## src/rtl/pll_reconfig_ctrl.sv

```systemverilog
// PLL reconfiguration / lock-qualification controller.
// Sequences PLL reset, waits for lock with timeout and bounded retries,
// qualifies lock stability, then runs. New divider sets are accepted in
// RUN or FAIL.
// Ports:
//   clock_in, reset          : single clock, synchronous active-high reset
//   cfg_valid/cfg_ready      : divider-set handshake, cfg_*sel payload
//   pll_locked               : raw PLL lock (asynchronous)
//   pll_reset, pll_*sel      : PLL control outputs
//   clock_ok, user_reset     : qualified-clock status and downstream reset
//   error, lock_lost         : lock acquisition failure / sticky loss flag
//   retry_count              : failed attempts in the current sequence
module pll_reconfig_ctrl #(
    parameter int unsigned RESET_CYCLES        = 16,
    parameter int unsigned LOCK_STABLE_CYCLES  = 1024,
    parameter int unsigned LOCK_TIMEOUT_CYCLES = 100000,
    parameter int unsigned MAX_RETRIES         = 3,
    parameter logic [5:0]  DEF_IDSEL           = 6'd60,
    parameter logic [5:0]  DEF_FBDSEL          = 6'd63,
    parameter logic [5:0]  DEF_ODSEL           = 6'd48
) (
    input  logic       clock_in,
    input  logic       reset,
    input  logic       cfg_valid,
    output logic       cfg_ready,
    input  logic [5:0] cfg_idsel,
    input  logic [5:0] cfg_fbdsel,
    input  logic [5:0] cfg_odsel,
    input  logic       pll_locked,
    output logic       pll_reset,
    output logic [5:0] pll_idsel,
    output logic [5:0] pll_fbdsel,
    output logic [5:0] pll_odsel,
    output logic       clock_ok,
    output logic       user_reset,
    output logic       error,
    output logic       lock_lost,
    output logic [1:0] retry_count
);

    localparam int unsigned RST_W    = (RESET_CYCLES > 1) ? $clog2(RESET_CYCLES) : 1;
    localparam int unsigned TO_W     = (LOCK_TIMEOUT_CYCLES > 1) ? $clog2(LOCK_TIMEOUT_CYCLES) : 1;
    localparam int unsigned STB_W    = (LOCK_STABLE_CYCLES > 1) ? $clog2(LOCK_STABLE_CYCLES) : 1;
    localparam int unsigned RST_LAST = (RESET_CYCLES > 0) ? RESET_CYCLES - 1 : 0;
    localparam int unsigned TO_LAST  = (LOCK_TIMEOUT_CYCLES > 0) ? LOCK_TIMEOUT_CYCLES - 1 : 0;
    // The lock_s=1 cycle that leaves WAIT_LOCK is the first stable cycle,
    // so QUALIFY needs LOCK_STABLE_CYCLES-1 more.
    localparam int unsigned STB_LAST = (LOCK_STABLE_CYCLES > 1) ? LOCK_STABLE_CYCLES - 2 : 0;

    typedef enum logic [2:0] {
        PLL_RST   = 3'd0,
        WAIT_LOCK = 3'd1,
        QUALIFY   = 3'd2,
        RUN       = 3'd3,
        FAIL      = 3'd4
    } state_t;

    state_t           state, state_nxt;
    logic [RST_W-1:0] rst_cnt, rst_cnt_nxt;
    logic [TO_W-1:0]  to_cnt, to_cnt_nxt;
    logic [STB_W-1:0] stb_cnt, stb_cnt_nxt;
    logic [1:0]       retry_nxt;
    logic [5:0]       idsel_nxt, fbdsel_nxt, odsel_nxt;
    logic             pll_reset_nxt, clock_ok_nxt, error_nxt, lock_lost_nxt;
    logic             cfg_ready_nxt, user_reset_nxt;
    logic             take;
    logic             lock_meta, lock_s;

    // Two-flop lock synchronizer
    always_ff @(posedge clock_in) begin
        if (reset) begin
            lock_meta <= 1'b0;
            lock_s    <= 1'b0;
        end else begin
            lock_meta <= pll_locked;
            lock_s    <= lock_meta;
        end
    end

    // State and output registers
    always_ff @(posedge clock_in) begin
        if (reset) begin
            state       <= PLL_RST;
            rst_cnt     <= '0;
            to_cnt      <= '0;
            stb_cnt     <= '0;
            retry_count <= 2'd0;
            pll_reset   <= 1'b1;
            pll_idsel   <= DEF_IDSEL;
            pll_fbdsel  <= DEF_FBDSEL;
            pll_odsel   <= DEF_ODSEL;
            clock_ok    <= 1'b0;
            user_reset  <= 1'b1;
            cfg_ready   <= 1'b0;
            error       <= 1'b0;
            lock_lost   <= 1'b0;
        end else begin
            state       <= state_nxt;
            rst_cnt     <= rst_cnt_nxt;
            to_cnt      <= to_cnt_nxt;
            stb_cnt     <= stb_cnt_nxt;
            retry_count <= retry_nxt;
            pll_reset   <= pll_reset_nxt;
            pll_idsel   <= idsel_nxt;
            pll_fbdsel  <= fbdsel_nxt;
            pll_odsel   <= odsel_nxt;
            clock_ok    <= clock_ok_nxt;
            user_reset  <= user_reset_nxt;
            cfg_ready   <= cfg_ready_nxt;
            error       <= error_nxt;
            lock_lost   <= lock_lost_nxt;
        end
    end

    // Next-state and next-output logic
    always_comb begin
        state_nxt     = state;
        rst_cnt_nxt   = rst_cnt;
        to_cnt_nxt    = to_cnt;
        stb_cnt_nxt   = stb_cnt;
        retry_nxt     = retry_count;
        pll_reset_nxt = pll_reset;
        idsel_nxt     = pll_idsel;
        fbdsel_nxt    = pll_fbdsel;
        odsel_nxt     = pll_odsel;
        clock_ok_nxt  = clock_ok;
        error_nxt     = error;
        lock_lost_nxt = lock_lost;
        take          = 1'b0;

        case (state)
            PLL_RST: begin
                pll_reset_nxt = 1'b1;
                if (rst_cnt == RST_W'(RST_LAST)) begin
                    state_nxt     = WAIT_LOCK;
                    rst_cnt_nxt   = '0;
                    to_cnt_nxt    = '0;
                    pll_reset_nxt = 1'b0;
                end else begin
                    rst_cnt_nxt = rst_cnt + RST_W'(1);
                end
            end
            WAIT_LOCK: begin
                pll_reset_nxt = 1'b0;
                // Saturating: QUALIFY can hand back an already-expired count
                to_cnt_nxt = (to_cnt >= TO_W'(TO_LAST)) ? to_cnt : to_cnt + TO_W'(1);
                if (lock_s) begin
                    stb_cnt_nxt = '0;
                    if (LOCK_STABLE_CYCLES <= 1) begin
                        state_nxt    = RUN;
                        clock_ok_nxt = 1'b1;
                        retry_nxt    = 2'd0;
                    end else begin
                        state_nxt = QUALIFY;
                    end
                end else if (to_cnt >= TO_W'(TO_LAST)) begin
                    pll_reset_nxt = 1'b1;
                    if (retry_count < 2'(MAX_RETRIES)) begin
                        retry_nxt   = retry_count + 2'd1;
                        rst_cnt_nxt = '0;
                        state_nxt   = PLL_RST;
                    end else begin
                        error_nxt = 1'b1;
                        state_nxt = FAIL;
                    end
                end
            end
            QUALIFY: begin
                to_cnt_nxt = (to_cnt >= TO_W'(TO_LAST)) ? to_cnt : to_cnt + TO_W'(1);
                if (!lock_s) begin
                    state_nxt = WAIT_LOCK;
                end else if (stb_cnt == STB_W'(STB_LAST)) begin
                    state_nxt    = RUN;
                    clock_ok_nxt = 1'b1;
                    retry_nxt    = 2'd0;
                end else begin
                    stb_cnt_nxt = stb_cnt + STB_W'(1);
                end
            end
            RUN: begin
                // Lock loss wins over a concurrent transfer
                if (!lock_s) begin
                    lock_lost_nxt = 1'b1;
                    clock_ok_nxt  = 1'b0;
                    retry_nxt     = 2'd0;
                    rst_cnt_nxt   = '0;
                    pll_reset_nxt = 1'b1;
                    state_nxt     = PLL_RST;
                end else begin
                    take = cfg_valid & cfg_ready;
                end
            end
            FAIL: begin
                pll_reset_nxt = 1'b1;
                error_nxt     = 1'b1;
                clock_ok_nxt  = 1'b0;
                take          = cfg_valid & cfg_ready;
            end
            default: begin
                state_nxt     = PLL_RST;
                rst_cnt_nxt   = '0;
                pll_reset_nxt = 1'b1;
                clock_ok_nxt  = 1'b0;
            end
        endcase

        // Accepted divider set: latch selects and restart the sequence
        if (take) begin
            idsel_nxt     = cfg_idsel;
            fbdsel_nxt    = cfg_fbdsel;
            odsel_nxt     = cfg_odsel;
            clock_ok_nxt  = 1'b0;
            error_nxt     = 1'b0;
            lock_lost_nxt = 1'b0;
            retry_nxt     = 2'd0;
            rst_cnt_nxt   = '0;
            pll_reset_nxt = 1'b1;
            state_nxt     = PLL_RST;
        end

        // lock_meta is what lock_s becomes next cycle, so ready drops in the
        // same cycle RUN will see the lock loss
        cfg_ready_nxt  = (state_nxt == FAIL) || ((state_nxt == RUN) && lock_meta);
        user_reset_nxt = !(clock_ok && clock_ok_nxt);
    end

endmodule

```

## config.mk

```make
export PLATFORM = ihp-sg13g2
export DESIGN_NAME = pll_reconfig_ctrl
export DESIGN_NICKNAME = d
export VERILOG_FILES = /design/src/rtl/pll_reconfig_ctrl.sv
export SDC_FILE = /design/constraint.sdc
export NUM_CORES = 1
export LEC_CHECK = 0
export BUFFER_PORTS_ARGS = -buffer_cell sg13g2_buf_4
export CAP_MARGIN = 20
export CORE_UTILIZATION = 38
export CTS_BUF_LIST = sg13g2_buf_4 sg13g2_buf_8
export CTS_CLUSTER_SIZE = 6
export DETAILED_ROUTE_END_ITERATION = 12
export GPL_TIMING_DRIVEN = 0
export PLACE_DENSITY_LB_ADDON = 0.2
export SLEW_MARGIN = 20
export SYNTH_ARGS = -nofsm -noshare
export SYNTH_HDL_FRONTEND = slang
export SYNTH_SLANG_ARGS = --single-unit
```

## constraint.sdc

```tcl
create_clock -name clock_in -period 2.2 [get_ports clock_in]
set_input_delay 0.11 -clock clock_in [delete_from_list [all_inputs] [get_ports clock_in]]
set_output_delay 0.11 -clock clock_in [all_outputs]
set_load 0.02 [all_outputs]
```

Yosys cells after proc, flatten, opt, wreduce, memory -nomap -nowiden
Index checks and enable logic that the tools add are counted.
Widths: inputs -> output; s select.

cells by class
  $add $sub $neg = 4
  $lt $le $gt $ge = 2
  equality and inequality tests = 19
  multiplexer cells = 45
  bitwise operators = 4
  reductions and logical operators = 20

operators with widths
  cell                   count
  $mux 17                2
  $pmux 17 s2            1
  $mux 10                3
  $mux 3                 8
  $ne 2x2->1 const B     11
  $mux 4                 5
  $pmux 10 s2            1
  $add 17x1->17 const B  1
  $ge 17x17->1 const B   1
  $pmux 4 s4             1
  $pmux 3 s5             1
  $mux 1                 12
  $mux 2                 6
  $add 10x1->10 const B  1
  $eq 10x10->1 const B   1
  $eq 3x2->1 const B     3
  $reduce_and 4->1       2
  $reduce_or 2->1        4
  $reduce_and 7->1       1
  $eq 3x3->1 const B     2
  $pmux 2 s3             1
  $reduce_bool 2->1      3
  $reduce_and 5->1       1
  $add 4x1->4 const B    1
  16 further kinds       21

storage, ports and cells
  register bits = 62
  input port bits = 22
  output and inout bits = 26

Depth between registers and ports, before layout
Gate-level depths: netlist of run 1.

  depth in word-level cells = 9
  depth in mapped cells = 9
  depth with buffers taken out = 6

Worst setup path before layout of run 1
No wires, ideal clock.

  path type = flip-flop to flip-flop
  from = register to_cnt[2]
  to = register to_cnt[11]
  library setup time = 0.122 ns
  arrival time = 1.078 ns
  data required time = 2.078 ns
  path slack = 1.000 ns
  cell stages (with the launch flop) = 10
  path buffers = 3
  clock period less this slack = 1.200 ns
  path through = dfrbpq_1 -> and4_1 -> buf_4 -> a221oi_1 -> or3_1 -> buf_8 -> buf_8 -> nand4_1 -> xor2_1 -> nor2_1

on the way
  longest elaborated chain between the ends = 3

ends and longest elaborated chain
  what                                             RTL line  text
  from (decl)                                      60        logic [TO_W-1:0] to_cnt, to_cnt_nxt;
  from (signal assigned)                           100       to_cnt <= to_cnt_nxt;
  $add 17x1->17 or $ge 17x17->1 (tied branches)    146, 169
  $mux 17 or $ne 2x2->1 (tied branches)            n/a
  $pmux 17 s2 or $reduce_and 3->1 (tied branches)  n/a

Parallel ways exist; a longest one is shown, timed or not. The select of a mux whose other input is x is not followed.
A chain may end at the register's enable or synchronous reset.

Worst setup path after layout of run 1
  from = register lock_s
  to = register cfg_ready

on the way
  longest elaborated chain between the ends = 6

ends and longest elaborated chain
  what                                      RTL line  text
  from (decl)                               67        logic lock_meta, lock_s;
  from (signal assigned)                    76        lock_s <= lock_meta;
  $mux 3, or another cell as far along      182       if (!lock_s) begin
  $pmux 3 s5 or $pmux 1 s2 (tied branches)  131       case (state)
  $mux 3 *                                  208       if (take) begin
  $eq 3x2->1                                223       cfg_ready_nxt = (state_nxt == FAIL) || ((state_nxt == RUN) && lock_meta);
  $logic_and 1x1->1                         223
  $logic_or 1x1->1 *                        223
  to (signal assigned)                      109       cfg_ready <= cfg_ready_nxt;
  to (decl)                                 25        output logic cfg_ready,

Mark *: on every way between the ends. The rest lies on a longest branch, timed or not.

==> results.toml, run 1 <==
[outcome]
status = "finished, violations left"
violations_in_the_final_reports = "max-fanout violations"

[synth]
synth_top_flop_cell = "sg13g2_dfrbpq_1"
netlist_top_cells_count = "sg13g2_dfrbpq_1 (62), sg13g2_nor2_1 (35), sg13g2_nand2_1 (26)"
netlist_instances = 354
yosysTopAreaCellShare = 0.510
netlist-cell-type-count = 33
synth.avg_cell_area_um2 = 16.8
synthTopCellsByArea = "sg13g2_dfrbpq_1 (51%), sg13g2_nor2_1 (4.3%), sg13g2_xor2_1 (3.9%)"
ys_seq_area_frac = 0.510
synth_top_cell_by_area = "sg13g2_dfrbpq_1"
post_synth_instance_area_um2 = 5950
synth.most_common_cell = "sg13g2_dfrbpq_1"
synth_warnings = 1
synth.ff_latch_count = 62

[cts]
cts_buffers = 17
cts_tree = "built"
ctsHtreeMaxLevel = 4
cts_buffer_depth = 2
clockRootBuffer = "sg13g2_buf_4"
cts.repair_timing.setup_buffer_count = 0
clkSinkCount = 62
clkLatencyLatePin_ps = 330
clk_pin_slew_ps = 30

[worst_setup_path]
crit_start = "lock_s$_SDFF_PP0_"
timing.critical_path.to_type = "flop"
worstRegToRegCells = 11
worstPathCellList = "buf_4, buf_1, and2_1, a22oi_1, buf_2, nor2_1, buf_4, buf_1, nor3_1, nand3_1, o21ai_1"
crit_path_max_incr_delay_ps = 270
worstSetupStartpointType = "flop"
timing_worst_setup_path_type = "flop to flop"
crit_path_required_time_ps = 2400
timing.reg2reg.setup_slack_ps = 500
regToRegEndpoint = "cfg_ready$_SDFF_PP0_"
worstReg2RegStart = "lock_s$_SDFF_PP0_"
critical_path_arrival_ps = 1900
crit_path_top_delay_cell = "sg13g2_nor3_1"
timing.critical_path.fanout_max = 8

[power]
p_total_mw = 2.50
power-per-cell-area_nw_per_um2 = 325
power.static_leakage_nw = 505
vdd.ir_drop.worst_v = 0.00922

[timing]
layout_min_cycle_time_ps = 1700
drv_fanout = 1
timing.slew.headroom = 0.866
rsz0062_at_grt = "false"
finalHoldViolations = 0
layout_worst_path_cycle_share = 0.773
achievable-frequency_mhz = 588
totalNegativeSetupSlack_ps = 0
setup_viol = 0
tightestPinTransition_ps = 336
final.setup_skew_ps = 6.41
final-max-slew-violation-count = 0

[global_route]
grt_max_degree = 17
grt_first_pass_wirelength_mm = 17.1
grt_overflow_total = 0
grt_usage = 0.0586
via_count_of_the_first_global_routing_pass = 2739
grt_antenna_before_repair = 0

[cells_and_area]
final_layout_size_suffix_gt1_frac = 0.156
num-nets-final = 523
antenna_diode_count = 0
multi_input_gate_area_in_the_final_layout_um2 = 2620
synth_to_layout_area_growth_pct = 29.0
regArea_um2 = 3040
layout.filler_cells = 882

[detailed_routing]
metal4_length_um = 243
final_wl_mm = 10.5
metal3RoutedLength_mm = 4.23
drtPass1Iterations = 4
metal2_length_mm = 6.00
drt-vias-per-instance = 5.31
drtAntennaViolNets = 0
drt-initial-drc-count = 116
route.vias.total = 2658
route.detailed.wl_per_inst_um = 20.9
residual_drc_count = 0

[placement]
dp.final_hpwl_mm = 7.97
place.port_buffers = 46
gp_routability_congestion = 0.456

[die]
die_height_um = 160
floorplan.core_area_um2 = 15100
dieWidth_um = 160
dieArea_um2 = 25700
io-pin-count = 48
core.rowCount = 32
tap_cell_instance_count = 0
start_util = 0.394

[worst_hold_path]
min-delay-path-class = "input port to flop"
min_delay_worst_endpoint = "pll_odsel[4]$_SDFFE_PP1P_"
hold-path-cell-count = 3
hp-start = "cfg_odsel[4]"

[run]
cap_violations = 0
==> per-stage QoR <==
stage	instance area (µm²)	worst slack, ps	hold slack [ps]	std cells	util
detailed placement	7170	451	266	475	0.475
global route	7680	287	16.1	501	0.509
floorplan	6400	1000	200	415	-
CTS	7680	438	31.8	501	0.509
global placement	7070	762	268	461	0.468
finish	7680	499	44.6	501	0.509
==> worst max path at each step <==
stage	endpoint	cells after the start
after floorplan	to_cnt[11]$_SDFFE_PP0P_	9
after global placement	to_cnt[0]$_SDFFE_PP0P_	6
after detailed placement	cfg_ready$_SDFF_PP0_	11
after CTS	cfg_ready$_SDFF_PP0_	11
after global routing	cfg_ready$_SDFF_PP0_	11
final	cfg_ready$_SDFF_PP0_	11
==> cells in the final DEF (no fill, tap or decap), types with 2 or more instances in the layout <==
| cell | count |
|---|---|
| sg13g2_dlygate4sd3_1 | 7 |
| sg13g2_buf_1 | 22 |
| sg13g2_nor2_1 | 35 |
| sg13g2_nand3b_1 | 2 |
| sg13g2_nor3_1 | 11 |
| sg13g2_mux2_1 | 12 |
| sg13g2_nand4_1 | 10 |
| sg13g2_nor2b_1 | 12 |
| sg13g2_and3_1 | 4 |
| sg13g2_and2_1 | 16 |
| sg13g2_a21oi_1 | 18 |
| sg13g2_nand3_1 | 13 |
| sg13g2_buf_8 | 19 |
| sg13g2_or3_1 | 2 |
| sg13g2_o21ai_1 | 22 |
| sg13g2_nor4_1 | 4 |
| sg13g2_buf_2 | 6 |
| sg13g2_nand2b_1 | 11 |
| sg13g2_dfrbpq_1 | 62 |
| sg13g2_or2_1 | 16 |
| sg13g2_xor2_1 | 16 |
| sg13g2_tiehi | 62 |
| sg13g2_inv_1 | 14 |
| sg13g2_buf_4 | 50 |
| sg13g2_a22oi_1 | 5 |
| sg13g2_xnor2_1 | 10 |
| sg13g2_and4_1 | 4 |
| sg13g2_a21o_1 | 5 |
| sg13g2_nand2_1 | 26 |
==> critical path: cells and delay by family, from the launching register on <==
family,cells,cell delay (ps)
compound gates,2,180
buf+inv,5,620
flops,1,170
simple gates,4,600
==> sequential cells by signal (all words and copies together) (netlist names), 2 cells and up <==
register / count
stb_cnt: 10
pll_idsel: 6
to_cnt: 17
pll_odsel: 6
state: 3
pll_fbdsel: 6
rst_cnt: 4
retry_count: 2
==> kinds of logic after synthesis <==
group                     synth area share
other                              0.00122
and+or+nand+nor                      0.254
AOI/OAI and AO/OA                   0.0856
muxes                               0.0366
buffers and inverters               0.0491
xor gates and xnor gates            0.0634
DFF                                  0.510
==> where the power goes <==
| part | total [mW] | switching, mW | internal [mW] |
|---|---|---|---|
| Sequential | 1.52 | 0.0101 | 1.51 |
| Clock | 0.874 | 0.324 | 0.549 |
| Combinational | 0.112 | 0.0593 | 0.0527 |
| Total | 2.50 | 0.393 | 2.11 |
==> per-layer routing <==
layer   part of all wire  global-route usage  vias to the layer above
Metal2              0.57               0.155                     1130
Metal4             0.023                   0                        0
Metal1                 -                   -                     1472
Metal5                 0                   0                        -
Metal3              0.40              0.0874                       56
==> final cells by class <==
cell class,count,area share
clock inverters,2,0.00142
repair buffers,67,0.115
clock buffers,17,0.0510
tie cells,62,0.0586
inverters,12,0.00850
plain buffers,20,0.0295
multi-input cells,259,0.341
flip-flops and latches,62,0.395
==> repair_timing <==
action,in CTS,in global routing
endpoints found under the setup margin,0,0
gates resized for setup,0,0
hold buffers,7,0
endpoints found under the hold margin,7,0
Note: power is estimated with default switching activity, not from simulation.
==> run 2, diff against run 1 <==
Clock period 2.2 ns to 1.7 ns, I/O delays scaled along.
==> run 2 against run 1 <==
Net effect: the run still ends with max-fanout violations unresolved; sequential power rose by 29%; flip-flop and latch count did not move; maximum frequency rose by 7.8%; critical path type unchanged; critical endpoint is now to_cnt[8]$_SDFFE_PP0P_; largest cell class unchanged; highest routed layer unchanged.
==> results.toml, run 2 (synthesis results as in run 1) <==
[cts]
clkLatencyLatePin_ps = 330
clk_pin_slew_ps = 30
cts_buffers = 17
clkSinkCount = 62
cts_tree = "built"
ctsHtreeMaxLevel = 4
clockRootBuffer = "sg13g2_buf_4"
cts_buffer_depth = 2

[power]
power.static_leakage_nw = 501
comb_power_share = 0.047
power-per-cell-area_nw_per_um2 = 417
p_total_mw = 3.24
power.sequential.fraction = 0.606
p_int_mw = 2.73
share_clk_of_total_power = 0.348
total_switching_power_mw = 0.507
vdd.ir_drop.worst_v = 0.0119
power.share.switching = 0.156

[worst_setup_path]
timing_worst_setup_path_type = "flop to flop"
critical_path_arrival_ps = 1780
worstRegToRegCells = 10
worstReg2RegStart = "to_cnt[0]$_SDFFE_PP0P_"
regToRegEndpoint = "to_cnt[8]$_SDFFE_PP0P_"
crit_start = "to_cnt[0]$_SDFFE_PP0P_"
timing.critical_path.to_type = "flop"
timing.reg2reg.setup_slack_ps = 120
termination_of_the_worst_setup_path = "to_cnt[8]$_SDFFE_PP0P_"
crit_path_required_time_ps = 1900
worstSetupStartpointType = "flop"
timing.critical_path.fanout_max = 8

[cells_and_area]
final_layout_size_suffix_gt1_frac = 0.164
flip_flop_count_of_the_largest_register_all_copies_and_words_added = 17
post-route-util = 0.514
synth_to_layout_area_growth_pct = 30.3
fin_area_um2 = 7760
commonest_non_fill_non_tap_cells_in_the_layout = "sg13g2_dfrbpq_1 (62), sg13g2_tiehi (62), sg13g2_buf_4 (50), sg13g2_nor2_1 (34), sg13g2_nand2_1 (26)"
num-nets-final = 527
layout.filler_cells = 876
antenna_diode_count = 0
finish.cell_count_without_fillers = 505
largest_register = "to_cnt"
top_regs = "to_cnt x17, stb_cnt x10"

[die]
io-pin-count = 48
start_util = 0.394
dieArea_um2 = 25700
dieWidth_um = 160
tap_cell_instance_count = 0
floorplan.core_area_um2 = 15100
core.rowCount = 32
die_height_um = 160

[timing]
layout_min_cycle_time_ps = 1580
achievable-frequency_mhz = 634
fin_ws_ps = 122
totalNegativeSetupSlack_ps = 0
final-max-slew-violation-count = 0
timing.hold.ws_ps = 20.6
finalHoldViolations = 0
timing.slew.headroom = 0.866
setup_viol = 0
drv_fanout = 1
final.setup_skew_ps = 5.32
tightestPinTransition_ps = 336
layout_worst_path_cycle_share = 0.928

[placement]
numPlacedInstances = 475
dp.final_hpwl_mm = 7.97
place.port_buffers = 46
gp_routability_congestion = 0.456
setup_ws_pre_cts_ps = -48.6
placedInstanceArea_um2 = 7170

[global_route]
via_count_of_the_first_global_routing_pass = 2739
grt_max_degree = 17
grt_usage = 0.0586
grt_first_pass_wirelength_mm = 17.1
grt_antenna_before_repair = 0
grt_overflow_total = 0

[detailed_routing]
metal3RoutedLength_mm = 4.25
metal2_length_mm = 6.04
route.vias.total = 2655
residual_drc_count = 0
drt-vias-per-instance = 5.26
drtAntennaViolNets = 0
top_layer_used = "Metal4"
final_wl_mm = 10.5
drt-initial-drc-count = 117
drtPass1Iterations = 4
metal4_length_um = 195
route.detailed.wl_per_inst_um = 20.8

[outcome]
violations_in_the_final_reports = "max-fanout violations"
status = "finished, violations left"

[worst_hold_path]
min-delay-path-class = "input port to flop"

[run]
cap_violations = 0
run 2: area by class of cell:
cell class                 instances  area (µm²)  share of cell area
buffer                            20         227              0.0292
clock buffer                      17         392              0.0505
sequential                        62        3040               0.391
inverter                          12        65.3             0.00842
tie                               62         450              0.0580
clock inverter                     2        10.9             0.00140
timing repair buffer              71         943               0.122
multi-input combinational        259        2640               0.340
run 2: worst min-delay path by stage:
stage | startpoint | endpoint | cells after the start | slack (ps)
final | cfg_fbdsel[4] | pll_fbdsel[4]$_SDFFE_PP1P_ | 3 | 20
after global routing | cfg_fbdsel[4] | pll_fbdsel[4]$_SDFFE_PP1P_ | 3 | 2
after CTS | cfg_fbdsel[4] | pll_fbdsel[4]$_SDFFE_PP1P_ | 3 | 7
after detailed placement | pll_locked | lock_meta$_SDFF_PP0_ | 2 | 240
after global placement | pll_locked | lock_meta$_SDFF_PP0_ | 2 | 240
after floorplan | pll_locked | lock_meta$_SDFF_PP0_ | 1 | 180
run 2: critical path, cell delays in order, from the launching register on:
cell and delay [ps]:
sg13g2_dfrbpq_1 200, sg13g2_and4_1 100, sg13g2_buf_4 90, sg13g2_a221oi_1 240, sg13g2_or3_1 160, sg13g2_buf_8 90, sg13g2_buf_8 70, sg13g2_buf_1 160
sg13g2_nand4_1 160, sg13g2_xor2_1 130, sg13g2_nor2_1 70
run 2: repair_timing:
action                                  CTS  global route
endpoints found under the setup margin    1            26
hold buffers                              7             3
resized for setup                         1             4
setup buffers                             0             1
hold endpoints to repair                  7             3
pin swaps                                 0             1
run 2: power by group through the flow:
stage	clock network, mW	logic, mW	registers, mW
2_1_floorplan	0	0.0787	1.98
3_3_place_gp	0	0.127	1.98
3_5_place_dp	0	0.133	1.98
4_1_cts	1.17	0.144	1.96
5_1_grt	1.24	0.167	1.96
6_report	1.13	0.151	1.96
run 2: layer usage:
layer | GRT usage | up-vias
Metal1 | - | 1482
Metal2 | 0.155 | 1129
Metal3 | 0.0874 | 44
Metal4 | 0 | 0
Metal5 | 0 | -
==> run 3, diff against run 2 <==
Clock period 1.7 ns to 1.6 ns, I/O delays scaled along.
==> run 3 against run 2 <==
Net effect: power rose by 6.5%; first-iteration DRC count decreased by 1.7%; flip-flop and latch count stayed put; the run still ends with max-fanout violations unresolved; highest routed layer is now Metal5.
==> results.toml, run 3 (synthesis results as in run 1) <==
[outcome]
status = "finished, violations left"
violations_in_the_final_reports = "max-fanout violations"

[cts]
clkSinkCount = 62
clkLatencyLatePin_ps = 330
cts_buffers = 17
clk_pin_slew_ps = 30
cts_tree = "built"
cts_buffer_depth = 2
ctsHtreeMaxLevel = 4
clockRootBuffer = "sg13g2_buf_4"

[die]
core.rowCount = 32
io-pin-count = 48
die_height_um = 160
tap_cell_instance_count = 0
start_util = 0.394
dieWidth_um = 160
dieArea_um2 = 25700
floorplan.core_area_um2 = 15100

[cells_and_area]
num-nets-final = 537
flip_flop_count_of_the_largest_register_all_copies_and_words_added = 17
final_layout_size_suffix_gt1_frac = 0.173
antenna_diode_count = 0
post-route-util = 0.522
largest_register = "to_cnt"
synth_to_layout_area_growth_pct = 32.4
fin_area_um2 = 7880
top_regs = "to_cnt x17, stb_cnt x10"
commonest_non_fill_non_tap_cells_in_the_layout = "sg13g2_dfrbpq_1 (62), sg13g2_tiehi (62), sg13g2_buf_4 (52), sg13g2_nor2_1 (34), sg13g2_nand2_1 (26)"

[detailed_routing]
final_wl_mm = 10.7
drtAntennaViolNets = 0
residual_drc_count = 0
drt-vias-per-instance = 5.28
route.detailed.wl_per_inst_um = 20.7
drtPass1Iterations = 4
route.vias.total = 2719
drt-initial-drc-count = 115

[worst_setup_path]
worstSetupStartpointType = "flop"
critical_path_arrival_ps = 1670
timing.critical_path.mode_cell = "sg13g2_buf_8"
timing.critical_path.fanout_max = 8
worst_path_dominant_cell_family = "simple AND/OR/NAND/NOR gates"
worstReg2RegStart = "to_cnt[2]$_SDFFE_PP0P_"
crit_path_required_time_ps = 1800
crit_start = "to_cnt[2]$_SDFFE_PP0P_"
timing_worst_setup_path_type = "flop to flop"
worstPathCellList = "and4_1, buf_4, a221oi_1, or3_1, buf_8, buf_8, buf_2, nand4_1, xor2_1, nor2_1"
timing.critical_path.to_type = "flop"
crit_path_max_incr_delay_ps = 210
worstPathBufferInverterCount = 4
crit_path_top_delay_cell = "sg13g2_a221oi_1"

[placement]
gp_routability_congestion = 0.456
place.port_buffers = 46
placedInstanceArea_um2 = 7170
dp.final_hpwl_mm = 7.97

[global_route]
grt_overflow_total = 0
via_count_of_the_first_global_routing_pass = 2739
grt_max_degree = 17
grt_usage = 0.0586
grt_antenna_before_repair = 0
grt_first_pass_wirelength_mm = 17.1

[timing]
finalHoldViolations = 0
layout_min_cycle_time_ps = 1470
final.setup_skew_ps = 6.31
totalNegativeSetupSlack_ps = 0
tightestPinTransition_ps = 271
layout_worst_path_cycle_share = 0.919
timing.slew.headroom = 0.892
drv_fanout = 1
timing.hold.ws_ps = 18.9
achievable-frequency_mhz = 680
setup_viol = 0
final-max-slew-violation-count = 0

[power]
p_total_mw = 3.45
vdd.ir_drop.worst_v = 0.0137
power-per-cell-area_nw_per_um2 = 438
power.static_leakage_nw = 498

[worst_hold_path]
hp-start = "cfg_fbdsel[0]"
min-delay-path-class = "input port to flop"

[run]
cap_violations = 0
run 3: final timing paths:
path | end | slack [ps] | cells past startpoint
setup / recovery | to_cnt[8]$_SDFFE_PP0P_ | 130 | 10
setup reg to reg | to_cnt[8]$_SDFFE_PP0P_ | 130 | 10
hold / removal | pll_fbdsel[0]$_SDFFE_PP1P_ | 20 | 3
hold reg to reg | lock_s$_SDFF_PP0_ | 280 | 1
run 3: through the flow:
stage	setup WS (ps)	std cells
6_report	130	515
5_1_grt	-3.08	515
4_1_cts	1.18	501
3_5_place_dp	-149	475
3_3_place_gp	162	461
2_1_floorplan	400	415
run 3: final cells by class:
cell class                 count  area (µm²)
inverter                      12        65.3
buffer                        20         232
sequential                    62        3040
clock buffer                  17         392
timing repair buffer          81        1050
fill                         862        7210
clock inverter                 2        10.9
tie                           62         450
multi-input combinational    259        2650
run 3: report_power, final:
group / switching, mW / internal (mW)
sequential: 0.0139 / 2.07
combinational: 0.0855 / 0.0833
clock: 0.442 / 0.755
total: 0.542 / 2.91
run 3: worst min-delay path, cell delays in order:
cell and delay [ps]:
sg13g2_buf_4 60, sg13g2_mux2_1 80, sg13g2_or2_1 60
run 3: timing repair:
| action | 4_1_cts | 5_1_grt |
|---|---|---|
| gates resized for setup | 2 | 8 |
| endpoints found under the hold margin | 7 | 5 |
| hold buffers | 7 | 5 |
| setup buffers | 0 | 9 |
| pin swaps | 0 | 5 |
| setup endpoints to repair | 11 | 35 |
run 3: per-layer routing:
metal / track usage / vias to the layer above / wire length [µm]
Metal1: - / 1500 / -
Metal2: 0.155 / 1157 / 6150
Metal3: 0.0874 / 56 / 4260
Metal4: 0 / 6 / 211
Metal5: 0 / - / 31
